<file path="src/rtl/pipe_stage_skid.sv">
// Pipeline register with valid/ready handshake and a 2-entry skid buffer.
// in_ready, out_valid and out_data depend only on flops; the instruction field reads as a NOP while empty.
module pipe_stage_skid #(
    parameter int unsigned PAYLOAD_W = 96,
    parameter int unsigned INSN_W = 32,
    parameter logic [INSN_W-1:0] NOP_WORD = INSN_W'(32'h0000_0033),
    parameter int unsigned CNT_W = 16
) (
    input  logic                 clk,
    input  logic                 rst,
    input  logic                 in_valid,
    output logic                 in_ready,
    input  logic [PAYLOAD_W-1:0] in_data,
    output logic                 out_valid,
    input  logic                 out_ready,
    output logic [PAYLOAD_W-1:0] out_data,
    input  logic                 flush,
    output logic [CNT_W-1:0]     bubble_cnt,
    input  logic                 clr_cnt
);

    typedef enum logic [1:0] {StEmpty, StOne, StFull} state_e;

    state_e               state_q, state_d;
    logic [PAYLOAD_W-1:0] m_q, m_d;
    logic [PAYLOAD_W-1:0] s_q, s_d;
    logic [CNT_W-1:0]     cnt_q, cnt_d;
    logic                 accept, send;

    // State encodes both valid bits, so S valid without M valid is unrepresentable.
    assign out_valid  = (state_q != StEmpty);
    assign in_ready   = (state_q != StFull);
    assign accept     = in_valid & in_ready;
    assign send       = out_valid & out_ready;
    assign bubble_cnt = cnt_q;

    always_comb begin
        state_d = state_q;
        m_d     = m_q;
        s_d     = s_q;
        case (state_q)
            StEmpty: begin
                if (accept) begin
                    m_d     = in_data;
                    state_d = StOne;
                end
            end
            StOne: begin
                if (accept && send) begin
                    m_d = in_data;
                end else if (accept) begin
                    s_d     = in_data;
                    state_d = StFull;
                end else if (send) begin
                    state_d = StEmpty;
                end
            end
            StFull: begin
                if (send) begin
                    m_d     = s_q;
                    state_d = StOne;
                end
            end
            default: state_d = StEmpty;
        endcase
        // Flush kills held beats but leaves M's payload visible above the instruction field.
        if (flush) begin
            state_d = StEmpty;
            m_d     = m_q;
            s_d     = s_q;
        end
    end

    always_comb begin
        cnt_d = cnt_q;
        if (clr_cnt) begin
            cnt_d = '0;
        end else if (!out_valid && out_ready && (cnt_q != {CNT_W{1'b1}})) begin
            cnt_d = cnt_q + 1'b1;
        end
    end

    always_comb begin
        out_data = m_q;
        if (!out_valid) begin
            out_data[INSN_W-1:0] = NOP_WORD;
        end
    end

    always_ff @(posedge clk or posedge rst) begin
        if (rst) begin
            state_q <= StEmpty;
            m_q     <= '0;
            s_q     <= '0;
            cnt_q   <= '0;
        end else begin
            state_q <= state_d;
            m_q     <= m_d;
            s_q     <= s_d;
            cnt_q   <= cnt_d;
        end
    end

endmodule
</file>
<file path="config.mk">
export PLATFORM = asap7
export DESIGN_NAME = pipe_stage_skid
export DESIGN_NICKNAME = d
export VERILOG_FILES = /design/src/rtl/pipe_stage_skid.sv
export SDC_FILE = /design/constraint.sdc
export NUM_CORES = 1
export LEC_CHECK = 0
export BUFFER_PORTS_ARGS = -buffer_cell BUFx2_ASAP7_75t_R
export CAP_MARGIN = 10
export CORE_ASPECT_RATIO = 0.5
export CORE_UTILIZATION = 51
export CORNER = TC
export DETAILED_ROUTE_END_ITERATION = 8
export GPL_TIMING_DRIVEN = 0
export HOLD_SLACK_MARGIN = 2.0
export PLACE_DENSITY = 0.78
export SLEW_MARGIN = 20
export SYNTH_ARGS = -nofsm -noshare
export SYNTH_HDL_FRONTEND = slang
export SYNTH_SLANG_ARGS = --single-unit
</file>
<file path="constraint.sdc">
# times in ps, capacitances in fF
create_clock -name clk -period 590 [get_ports clk]
set_input_delay 88.5 -clock clk [delete_from_list [all_inputs] [get_ports clk]]
set_output_delay 88.5 -clock clk [all_outputs]
set_load 1 [all_outputs]
</file>
======== Word-level counts from Yosys, hierarchy flattened ========
Cells that the tools add are included.
storage, ports and cells
  input bits .............................. 102
  logic and storage cells ................. 45
  register bits after elaboration ......... 210
cells by class
  reduce and logical (&&, ||, !) cells .... 11
  bitwise operators ....................... 4
  multiplexer cells ....................... 14
  add/subtract/negate cells ............... 1
  eq/ne operators ......................... 11
operators with widths
  kind                                                                    count
  96-bit two-way mux                                                      3
  96-bit one-hot mux with 3 select lines                                  1
  16-bit two-way mux                                                      2
  32-bit two-way mux                                                      1
  16-bit by 1-bit adder with 16-bit output (second input constant)        1
  16-bit != test (second input constant)                                  1
  2-bit two-way mux                                                       6
  3-bit != test (second input constant)                                   3
  2-bit != test (second input constant)                                   4
  4-bit AND reduction                                                     2
  2-bit one-hot mux with 3 select lines                                   1
  5-bit AND reduction                                                     1
  4-bit != test (second input constant)                                   1
  2-bit nonzero test                                                      2
  1-bit logical AND                                                       3
  3-bit nonzero test                                                      1
  1-bit AND                                                               2
  2-bit by 1-bit equality test with 1-bit output (second input constant)  1
  2-bit equality test (second input constant)                             1
  2-bit zero test                                                         1
  1-bit inverter                                                          2
  1-bit zero test                                                         1

======== Logic depth before layout (Yosys ltp) ========
Gate-level depths: netlist of run 1.
  word-level depth ........................ 7
  depth in mapped cells ................... 8
  depth with buffers taken out ............ 5

======== Worst setup path after synthesis of run 1 ========
Ideal clock, no wire load.
  path type ............................... input port to flip-flop
  start point ............................. in out_ready
  end point ............................... reg m_q[45]
  data arrival time ....................... 285.3 ps
  path buffers ............................ 3
  library setup time ...................... 25.8 ps
  setup slack ............................. 278.8 ps
  cell stages on the path ................. 7
  path through ............................ BUFx2 OA211x2 OA21x2 BUFx3 BUFx2 OA211x2 AOI21x1
between the ends
  cells in the longest elaborated chain, start to end .. 4
  elaborated cells on any way between the ends .. 5
  classes of those cells .................. eq/ne (2); bitwise (1); reduce/logical (2)
RTL lines
  what                                    RTL line  source
  start, declared                         15        input logic out_ready,
  1-bit AND *                             34        assign send = out_valid & out_ready;
  1-bit logical AND                       49        if (accept && send) begin
  2-bit != test (no source line)          n/a
  5-bit AND reduction (no source line) *  n/a
  end signal, assigned                    98        m_q <= m_d;
  end, declared                           25        logic [PAYLOAD_W-1:0] m_q, m_d;
Mark *: on every way between the ends. The rest lies on a longest branch, timed or not.
A chain may end at the register's enable or synchronous reset.

======== Worst setup path after layout of run 1 ========
  start point ............................. reg state_q[0]
  end point ............................... out out_data[22]
between the ends
  cells in the longest elaborated chain, start to end .. 2
RTL lines
  what                    RTL line  source
  start, declared         24        state_e state_q, state_d;
  start signal, assigned  92        state_q <= StEmpty;
  start signal, assigned  97        state_q <= state_d;
  2-bit nonzero test      31        assign out_valid = (state_q != StEmpty);
  32-bit two-way mux      85        if (!out_valid) begin
  end, declared           16        output logic [PAYLOAD_W-1:0] out_data,
Every way passes these cells.

==> flow_summary.yaml, run 1 <==
detailed_routing:
  drt-pass1-iter-count: 4
  drtIter0Drc: 261
  num_vias: 10882
  ant_nets: 0
  wl_per_cell_um: 2.094
  vias_per_cell: 7.007
  routed_wl_mm: 3.252
  drc: 0
cells_and_area:
  stdcell_count: 1553
  final_area_um2: 185.7
  layout_commonest_cell: "BUFx2"
  final_layout_size_suffix_gt1_share_pct: 39.78
  fin_nets: 1559
  antenna_cells: 0
  filler_cell_count: 1595
  layout_common_cells: "BUFx2, DFFASRHQNx1, TIEHIx1"
  area_growth_pct: 21.57
clock_tree:
  clkTransAtPathRegs_ps: 19
  cts_tree: "done"
  cts_resized: 0
  cts_root_buf: "BUFx8"
  cts_hold_buf: 0
  cts_made_buffers: 12
  clockBufferDepth: 3
  htree_levels: 1
  cts_setup_buffers: 0
  clkLatencyLatePin_ps: 82
  numClockSinks: 210
setup_path:
  path_delay_family: "buffers and inverters"
  critPathLaunchType: "register"
  crit_type: "register to output port"
  cpPeakStageDelay_ps: 54
  cp_common_cell: "BUFx2"
  rr_worst_depth: 8
  cp_num_cells: 6
  cp.required_ps: 501
  crit_slowest_cell: "DFFASRHQNx1"
  cp_num_buf_inv: 4
  cp_cell_sequence: "BUFx2 > AND2x2 > BUFx2 > BUFx2 > NOR2x1 > BUFx2"
  arrival_ps: 339
  end_kind: "output port"
  path_max_fanout: 10
global_route:
  grt_max_degree: 82
  grt_pass1_wl_mm: 5.145
  grt_pass1_vias: 10425
  overflow: 0
  grt_use_total_pct: 10.49
power:
  ir_drop_uv: 2298
  p_per_area_nw_per_um2: 6198
  p_leak_nw: 132.0
die:
  die_area_um2: 377.0
  chipWidth_um: 26.48
  rows: 45
  io_pins: 216
  core_area_um2: 296.6
  die_height_um: 14.24
  start_util_pct: 51.52
status:
  status: "finished clean"
synthesis:
  synthCells: 1018
  yosys_warnings: 1
  ys_ff_latch: 210
  ys_seq_area_share_pct: 52.10
  syn_avg_cell_area_um2: 0.1501
  synth_cell_types: 28
  netlist_area_um2: 152.8
timing:
  hold_viol: 0
  whs_ps: 16.45
  setup_viol: 0
  tns_ps: 0
  tightest_slew_ps: 165.0
  period_needed_ps: 427.5
  post-route-period-util_pct: 72.46
  maxSlewViolCount: 0
  rsz0062_at_grt: "false"
  slew_headroom_pct: 48.43
  clock.fmax_mhz: 2339
  worst_clock_skew_ps: 7.380
placement:
  dp_cells: 1533
  hpwl_mm: 2.417
  io_buffers: 214
  post_dp_cell_area_um2: 181.1
  place_congestion: 0.5672
flow_run:
  max_cap_violations: 0
min_path:
  hp-class: "input pin to async pin"
## through the flow
| step | utilization, % | worst slack (ps) | power (W) |
|---|---|---|---|
| floorplan | - | 221.7 | 0.0007794 |
| global placement | 60.76 | 120.9 | 0.0008538 |
| detailed placement | 61.08 | 249.7 | 0.0008592 |
| CTS | 62.64 | 161.8 | 0.001156 |
| global route | 62.64 | 150.1 | 0.001187 |
| finish | 62.64 | 162.5 | 0.001151 |
## worst reg2reg max path, stage delays in order, from the launching register on
cell and delay, ps:
DFFASRHQNx1 54, BUFx2 31, INVx1 17, NAND2x1 25, BUFx2 42, BUFx2 55
NAND2x1 18, OA211x2 39, AOI21x1 14
## cell type report
class	count	area [um^2]	area share (%)
timing repair buffer	216	16.48	8.870
inverter	88	3.951	2.127
tap	90	2.624	1.413
sequential	210	79.61	42.86
multi-input combinational	585	59.44	32.00
clock buffer	15	4.141	2.229
clock inverter	5	0.4666	0.2512
tie	210	9.185	4.945
buffer	134	9.856	5.306
## routing by layer
layer	wire length [um]	track usage [%]
M4	288	2.873
M2	1085	22.16
M3	1679	22.73
M7	0	0
M5	198	3.438
M6	0	0
## synthesized netlist by cell type
library cell  instances  area, um^2
DFFASRHQNx1         210       79.61
NAND2x1             200       17.50
BUFx2               132       9.623
AOI21x1              99       11.55
OA21x2               98       10.00
OA211x2              97       11.31
INVx1                88       3.849
NOR2x1               31       2.712
OAI21x1               9       1.050
OR3x1                 8      0.6998
AND2x2                7      0.6124
AND3x1                7      0.6124
OR4x1                 7      0.7144
AO21x1                6      0.5249
XNOR2x2               4      0.6415
OR2x2                 2      0.1750
OR5x1                 2      0.2333
AND2x4                1      0.1458
AND3x2                1      0.1021
AND4x1                1      0.1021
AO22x1                1      0.1312
AOI211x1              1      0.1750
BUFx3                 1     0.08748
BUFx6f                1      0.1458
NAND3x1               1      0.1604
OR4x2                 1      0.1166
TIEHIx1               1     0.04374
XNOR2x1               1      0.1750
## worst paths after layout
check / from / endpoint / slack (ps)
worst max register to register: state_q[1]$_DFFE_PP0P_ / m_q[84]$_DFFE_PP0P_ / 276
worst min-delay path: rst / m_q[49]$_DFFE_PP0P_ / 16
worst min register to register: m_q[88]$_DFFE_PP0P_ / m_q[88]$_DFFE_PP0P_ / 57
worst max-delay path: state_q[0]$_DFFE_PP0P_ / out_data[22] / 162
min in group clk: clr_cnt / bubble_cnt[15]$_DFFE_PP0P_ / 25
max in group asynchronous: rst / s_q[28]$_DFFE_PP0P_ / 412
## power by group
group          total (W)  internal [W]  switching (W)
combinational   0.000290      0.000163       0.000127
clock           0.000301      0.000153       0.000148
sequential      0.000560      0.000495      0.0000650
total            0.00115      0.000811       0.000340
## registers in the layout, indices dropped and copies added, names as in the netlist
register / flops
state_q: 2
bubble_cnt: 16
m_q: 96
s_q: 96
## cells by family (layout without fill, tap and decap cells)
logic type / Yosys count / count (layout) / share of synthesized area [%]
AO/OA/AOI/OAI: 311 / 311 / 22.74
AND/OR/NAND/NOR: 269 / 269 / 15.63
buffers and inverters: 222 / 458 / 8.969
flip-flops: 210 / 210 / 52.10
XOR/XNOR: 5 / 5 / 0.5344
other: 1 / 210 / 0.02863
No activity file was read; power rests on OpenSTA's default activity.
==> run 2, diff against run 1 <==
--- a/config.mk
+++ b/config.mk
@@ -5,15 +5,16 @@
 export SDC_FILE = /design/constraint.sdc
 export NUM_CORES = 1
 export LEC_CHECK = 0
+export ABC_AREA = 1
 export BUFFER_PORTS_ARGS = -buffer_cell BUFx2_ASAP7_75t_R
 export CAP_MARGIN = 10
 export CORE_ASPECT_RATIO = 0.5
-export CORE_UTILIZATION = 51
+export CORE_UTILIZATION = 58
 export CORNER = TC
 export DETAILED_ROUTE_END_ITERATION = 8
 export GPL_TIMING_DRIVEN = 0
 export HOLD_SLACK_MARGIN = 2.0
-export PLACE_DENSITY = 0.78
+export PLACE_DENSITY = 0.83
 export SLEW_MARGIN = 20
 export SYNTH_ARGS = -nofsm -noshare
 export SYNTH_HDL_FRONTEND = slang
==> constraint.sdc (replaced) <==
# times in ps, capacitances in fF
create_clock -name clk -period 420 [get_ports clk]
set_input_delay 63 -clock clk [delete_from_list [all_inputs] [get_ports clk]]
set_output_delay 63 -clock clk [all_outputs]
set_load 1 [all_outputs]
==> flow_summary.yaml, run 2 <==
status:
  status: "finished clean"
synthesis:
  yosys_warnings: 1
  yosys-top-cells-count: "NOR2x1, DFFASRHQNx1, AO21x1"
  ys_seq_area_share_pct: 47.88
  synthCells: 1172
  synth_most_common_cell: "NOR2x1"
  synthArstFlopShare_pct: 100.0
  netlist_area_um2: 166.3
  ys_ff_latch: 210
  synth_cell_types: 26
  synth-main-ff-cell: "DFFASRHQNx1"
  synth.largest_area_cell: "DFFASRHQNx1"
  syn_avg_cell_area_um2: 0.1419
  netlist.area_leader.share_pct: 47.88
  synthTopCellsByArea: "DFFASRHQNx1, NOR2x1, AO21x1, OAI21x1, NAND2x1"
clock_tree:
  htree_levels: 1
  numClockSinks: 210
  cts_resized: 0
  cts_root_buf: "BUFx8"
  cts_made_buffers: 12
  cts_setup_buffers: 0
  clockBufferDepth: 3
  clkLatencyLatePin_ps: 80
  clkTransAtPathRegs_ps: 20
  cts_tree: "done"
die:
  io_pins: 216
  start_util_pct: 58.64
  die_area_um2: 362.5
  core_area_um2: 283.6
  rows: 44
  die_height_um: 13.97
  chipWidth_um: 25.94
detailed_routing:
  m2Wirelength_mm: 1.161
  wl_m4_um: 315
  routed_wl_mm: 3.476
  vias_per_cell: 6.826
  drtIter0Drc: 285
  drt-pass1-iter-count: 4
  ant_nets: 0
  top_layer_used: "M5"
  wl_per_cell_um: 2.006
  wl_m3_mm: 1.821
  num_vias: 11829
  drc: 0
global_route:
  grt_max_degree: 84
  grt_use_total_pct: 11.60
  grt_pass1_vias: 11243
  overflow: 0
  grt_pass1_wl_mm: 5.531
min_path:
  hp-class: "input pin to register"
  min_from: "in_data[93]"
  min_delay_path_depth: 2
  worstHoldEndpoint: "s_q[93]$_DFFE_PP0P_"
timing:
  setup_ws_ps: 19.50
  hold_viol: 0
  maxSlewViolCount: 0
  setup_viol: 0
  period_needed_ps: 400.5
  worst_clock_skew_ps: 6.892
  slew_headroom_pct: 52.45
  clock.fmax_mhz: 2497
  rsz0062_at_grt: "false"
  whs_ps: 3.963
  tightest_slew_ps: 152.2
  post-route-period-util_pct: 95.36
setup_path:
  r2r_end: "bubble_cnt[7]$_DFFE_PP0P_"
  rr_worst_depth: 8
  arrival_ps: 338
  cp_common_cell: "BUFx2"
  end_kind: "output port"
  cp.required_ps: 357
  path_max_fanout: 10
  worst-r2r-setup-slack_ps: 126
  crit_slowest_cell: "DFFASRHQNx1"
  crit_type: "register to output port"
  cp_cell_sequence: "AND2x2 > BUFx2 > BUFx2 > NOR2x1 > BUFx2"
  critPathLaunchType: "register"
  reg2reg_from: "bubble_cnt[6]$_DFFE_PP0P_"
  cpPeakStageDelay_ps: 71
placement:
  io_buffers: 214
  pre_cts_slack_ps: 108.2
  hpwl_mm: 2.625
  dp_cells: 1685
  place_congestion: 0.5766
  post_dp_cell_area_um2: 194.6
power:
  total_power_w: 0.001900
  p_leak_nw: 140.0
  ir_drop_uv: 4511
  p_per_area_nw_per_um2: 9447
cells_and_area:
  filler_cell_count: 1462
  fin_nets: 1741
  final_layout_size_suffix_gt1_share_pct: 25.90
  layout_common_cells: "BUFx2, NOR2x1, DFFASRHQNx1, TIEHIx1, AO21x1"
  antenna_cells: 0
  layout_commonest_cell: "BUFx2"
  stdcell_count: 1733
  final_area_um2: 201.2
  area_growth_pct: 20.98
flow_run:
  max_cap_violations: 0
## run 2: power by group
| part | internal (W) | switching, W |
|---|---|---|
| sequential | 0.000763 | 0.000157 |
| combinational | 0.000299 | 0.000257 |
| clock | 0.000217 | 0.000206 |
## run 2: kinds of logic after synthesis
family                    after synthesis  synth area share [%]
other                                   1               0.02631
DFF                                   210                 47.88
and+or+nand+nor                       402                 21.79
buffers and inverters                 230                 10.60
xor gates and xnor gates                3                0.2894
AOI/OAI and AO/OA                     326                 19.41
## run 2: how the worst max path moves through the flow
stage	startpoint	to	slack [ps]	depth (start not counted)
2_1_floorplan	rst	bubble_cnt[0]$_DFFE_PP0P_	77	1
3_3_place_gp	rst	m_q[89]$_DFFE_PP0P_	-21	2
3_5_place_dp	state_q[0]$_DFFE_PP0P_	out_data[25]	108	5
4_1_cts	state_q[0]$_DFFE_PP0P_	out_data[25]	20	5
5_1_grt	state_q[0]$_DFFE_PP0P_	out_data[25]	5	5
6_report	state_q[0]$_DFFE_PP0P_	out_data[25]	20	5
## run 2: stage by stage
stage          util [%]  setup TNS [ps]
2_1_floorplan         -               0
3_3_place_gp      68.27           -2685
3_5_place_dp      68.61               0
4_1_cts           70.25               0
5_1_grt           70.94               0
6_report          70.94               0
## run 2: layer usage
| layer | vias up | GRT usage [%] |
|---|---|---|
| M2 | 6496 | 25.39 |
| M3 | 775 | 25.12 |
| M5 | 0 | 3.499 |
| M4 | 200 | 2.399 |
| M6 | 0 | 0 |
| M1 | 4358 | - |
| M7 | - | 0 |
## run 2: layout make-up
type                       count  area, um^2  share of cell area (%)
inverter                      94       4.243                   2.109
timing repair buffer         244       18.52                   9.205
sequential                   210       79.61                   39.57
tap                           88       2.566                   1.276
clock inverter                 3      0.2770                  0.1377
multi-input combinational    731       68.99                   34.30
tie                          210       9.185                   4.566
clock buffer                  17       4.287                   2.131
buffer                       136       13.49                   6.704
## run 2: what timing repair did
action / in CTS / in global routing
hold endpoints to repair: 27 / 27
hold buffers: 1 / 27
setup endpoints to repair: 0 / 0
## run 2: worst max-delay path: cells and delay by family, from the launching register on
family | cells | cell delay [ps]
buf+inv | 3 | 124
flops | 1 | 71
simple gates | 2 | 59
==> run 3, diff against run 2 <==
--- a/config.mk
+++ b/config.mk
@@ -14,8 +14,8 @@
 export DETAILED_ROUTE_END_ITERATION = 8
 export GPL_TIMING_DRIVEN = 0
 export HOLD_SLACK_MARGIN = 2.0
-export PLACE_DENSITY = 0.83
-export SLEW_MARGIN = 20
+export PLACE_DENSITY = 0.86
+export SLEW_MARGIN = 10
 export SYNTH_ARGS = -nofsm -noshare
 export SYNTH_HDL_FRONTEND = slang
 export SYNTH_SLANG_ARGS = --single-unit
==> constraint.sdc (replaced) <==
# times in ps, capacitances in fF
create_clock -name clk -period 420 [get_ports clk]
set_input_delay 42 -clock clk [delete_from_list [all_inputs] [get_ports clk]]
set_output_delay 42 -clock clk [all_outputs]
set_load 1 [all_outputs]
==> flow_summary.yaml, run 3 (synthesis results as in run 2) <==
status:
  status: "finished clean"
detailed_routing:
  wl_per_cell_um: 2.021
  routed_wl_mm: 3.835
  drc: 0
  drtIter0Drc: 314
  num_vias: 12767
  vias_per_cell: 6.727
  ant_nets: 0
  drt-pass1-iter-count: 4
die:
  die_area_um2: 362.5
  start_util_pct: 58.64
  rows: 44
  io_pins: 216
  chipWidth_um: 25.94
  core_area_um2: 283.6
  die_height_um: 13.97
clock_tree:
  cts_root_buf: "BUFx8"
  numClockSinks: 210
  cts_resized: 0
  clkLatencyLatePin_ps: 80
  clockBufferDepth: 3
  cts_tree: "done"
  cts_made_buffers: 12
  htree_levels: 1
  clkTransAtPathRegs_ps: 20
cells_and_area:
  fin_nets: 1907
  stdcell_count: 1898
  final_layout_size_suffix_gt1_share_pct: 32.65
  layout_common_cells: "BUFx2, NOR2x1, DFFASRHQNx1, TIEHIx1, AO21x1"
  area_growth_pct: 28.41
  seq_area_um2: 79.61
  antenna_cells: 0
  multi_input_area_um2: 68.99
  filler_cell_count: 1289
  layout_commonest_cell: "BUFx2"
setup_path:
  cp_cell_sequence: "AND2x2 > BUFx2 > BUFx2 > NOR2x1 > BUFx2"
  cpPeakStageDelay_ps: 70
  worst-r2r-setup-slack_ps: 130
  path_max_fanout: 10
  crit_type: "register to output port"
  reg2reg_from: "bubble_cnt[6]$_DFFE_PP0P_"
  end_kind: "output port"
  r2r_end: "bubble_cnt[7]$_DFFE_PP0P_"
  critPathLaunchType: "register"
  path_delay_family: "buffers and inverters"
  crit_slowest_cell: "DFFASRHQNx1"
  rr_worst_depth: 8
  cp_common_cell: "BUFx2"
  cp.required_ps: 378
  arrival_ps: 331
  cp_num_buf_inv: 3
global_route:
  overflow: 0
  grt_pass1_wl_mm: 6.055
  grt_max_degree: 84
  grt_use_total_pct: 12.66
  grt_pass1_vias: 12353
timing:
  tns_ps: 0
  whs_ps: 5.258
  period_needed_ps: 373.1
  clock.fmax_mhz: 2680
  rsz0062_at_grt: "false"
  tightest_slew_ps: 133.4
  post-route-period-util_pct: 88.83
  setup_viol: 0
  slew_headroom_pct: 58.33
  worst_clock_skew_ps: 6.512
  hold_viol: 0
  maxSlewViolCount: 0
power:
  ir_drop_uv: 4015
  p_per_area_nw_per_um2: 9073
  p_leak_nw: 151.5
placement:
  place_congestion: 0.5644
  dp_cells: 1685
  io_buffers: 214
  hpwl_mm: 2.623
flow_run:
  max_cap_violations: 0
min_path:
  hp-class: "input pin to async pin"
==> run 3: how the worst max path moves through the flow <==
stage / start / endpoint / slack [ps] / cells after the start
after detailed placement: bubble_cnt[6]$_DFFE_PP0P_ / bubble_cnt[7]$_DFFE_PP0P_ / 129 / 8
after global routing: state_q[0]$_DFFE_PP0P_ / out_data[26] / 34 / 5
after global placement: rst / m_q[17]$_DFFE_PP0P_ / 1 / 2
after CTS: state_q[0]$_DFFE_PP0P_ / out_data[21] / 46 / 5
after floorplan: rst / bubble_cnt[0]$_DFFE_PP0P_ / 98 / 1
final: state_q[0]$_DFFE_PP0P_ / out_data[30] / 47 / 5
==> run 3: cell type report <==
class,instances,share of cell area [%]
Clock inverter,2,0.1980
Buffer,136,6.317
Timing Repair Buffer,410,14.34
Sequential cell,210,37.28
Clock buffer,17,2.055
Tap cell,88,1.202
Inverter,94,1.987
Tie cell,210,4.302
Multi-Input combinational cell,731,32.31
==> run 3: routing by layer <==
layer	GRT usage, %	wire, um	vias up
M2	27.73	1216	6855
M1	-	-	4689
M6	0	0	0
M3	28.00	2018	1000
M4	1.908	392	223
M7	0	0	-
M5	3.784	208	0
==> run 3: worst register-to-register path, delay by kind of cell, from the launching register on <==
kind,cells,stage delay [ps]
simple gates,4,97
flops,1,82
buf+inv,2,56
compound gates,2,39
==> run 3: metrics by stage <==
step	power, W	cell area, um^2	utilization [%]	worst slack (ps)
finish	0.001937	213.5	75.30	46.93
global route	0.001993	213.5	75.30	34.18
CTS	0.001929	212.7	75.02	45.79
detailed placement	0.001482	194.6	68.61	128.6
global placement	0.001467	193.6	68.27	1.278
floorplan	0.001342	175.4	-	98.19
==> run 3: where the power goes <==
part,switching [W],total [W],leakage (nW),internal [W]
Sequential,0.000161,0.000924,36.1,0.000764
Clock,0.000204,0.000426,7.01,0.000222
Combinational,0.000268,0.000587,108,0.000319
==> run 3: repair_timing <==
item	CTS	global route
endpoints found under the hold margin	143	11
setup buffers	0	0
hold buffers	183	11
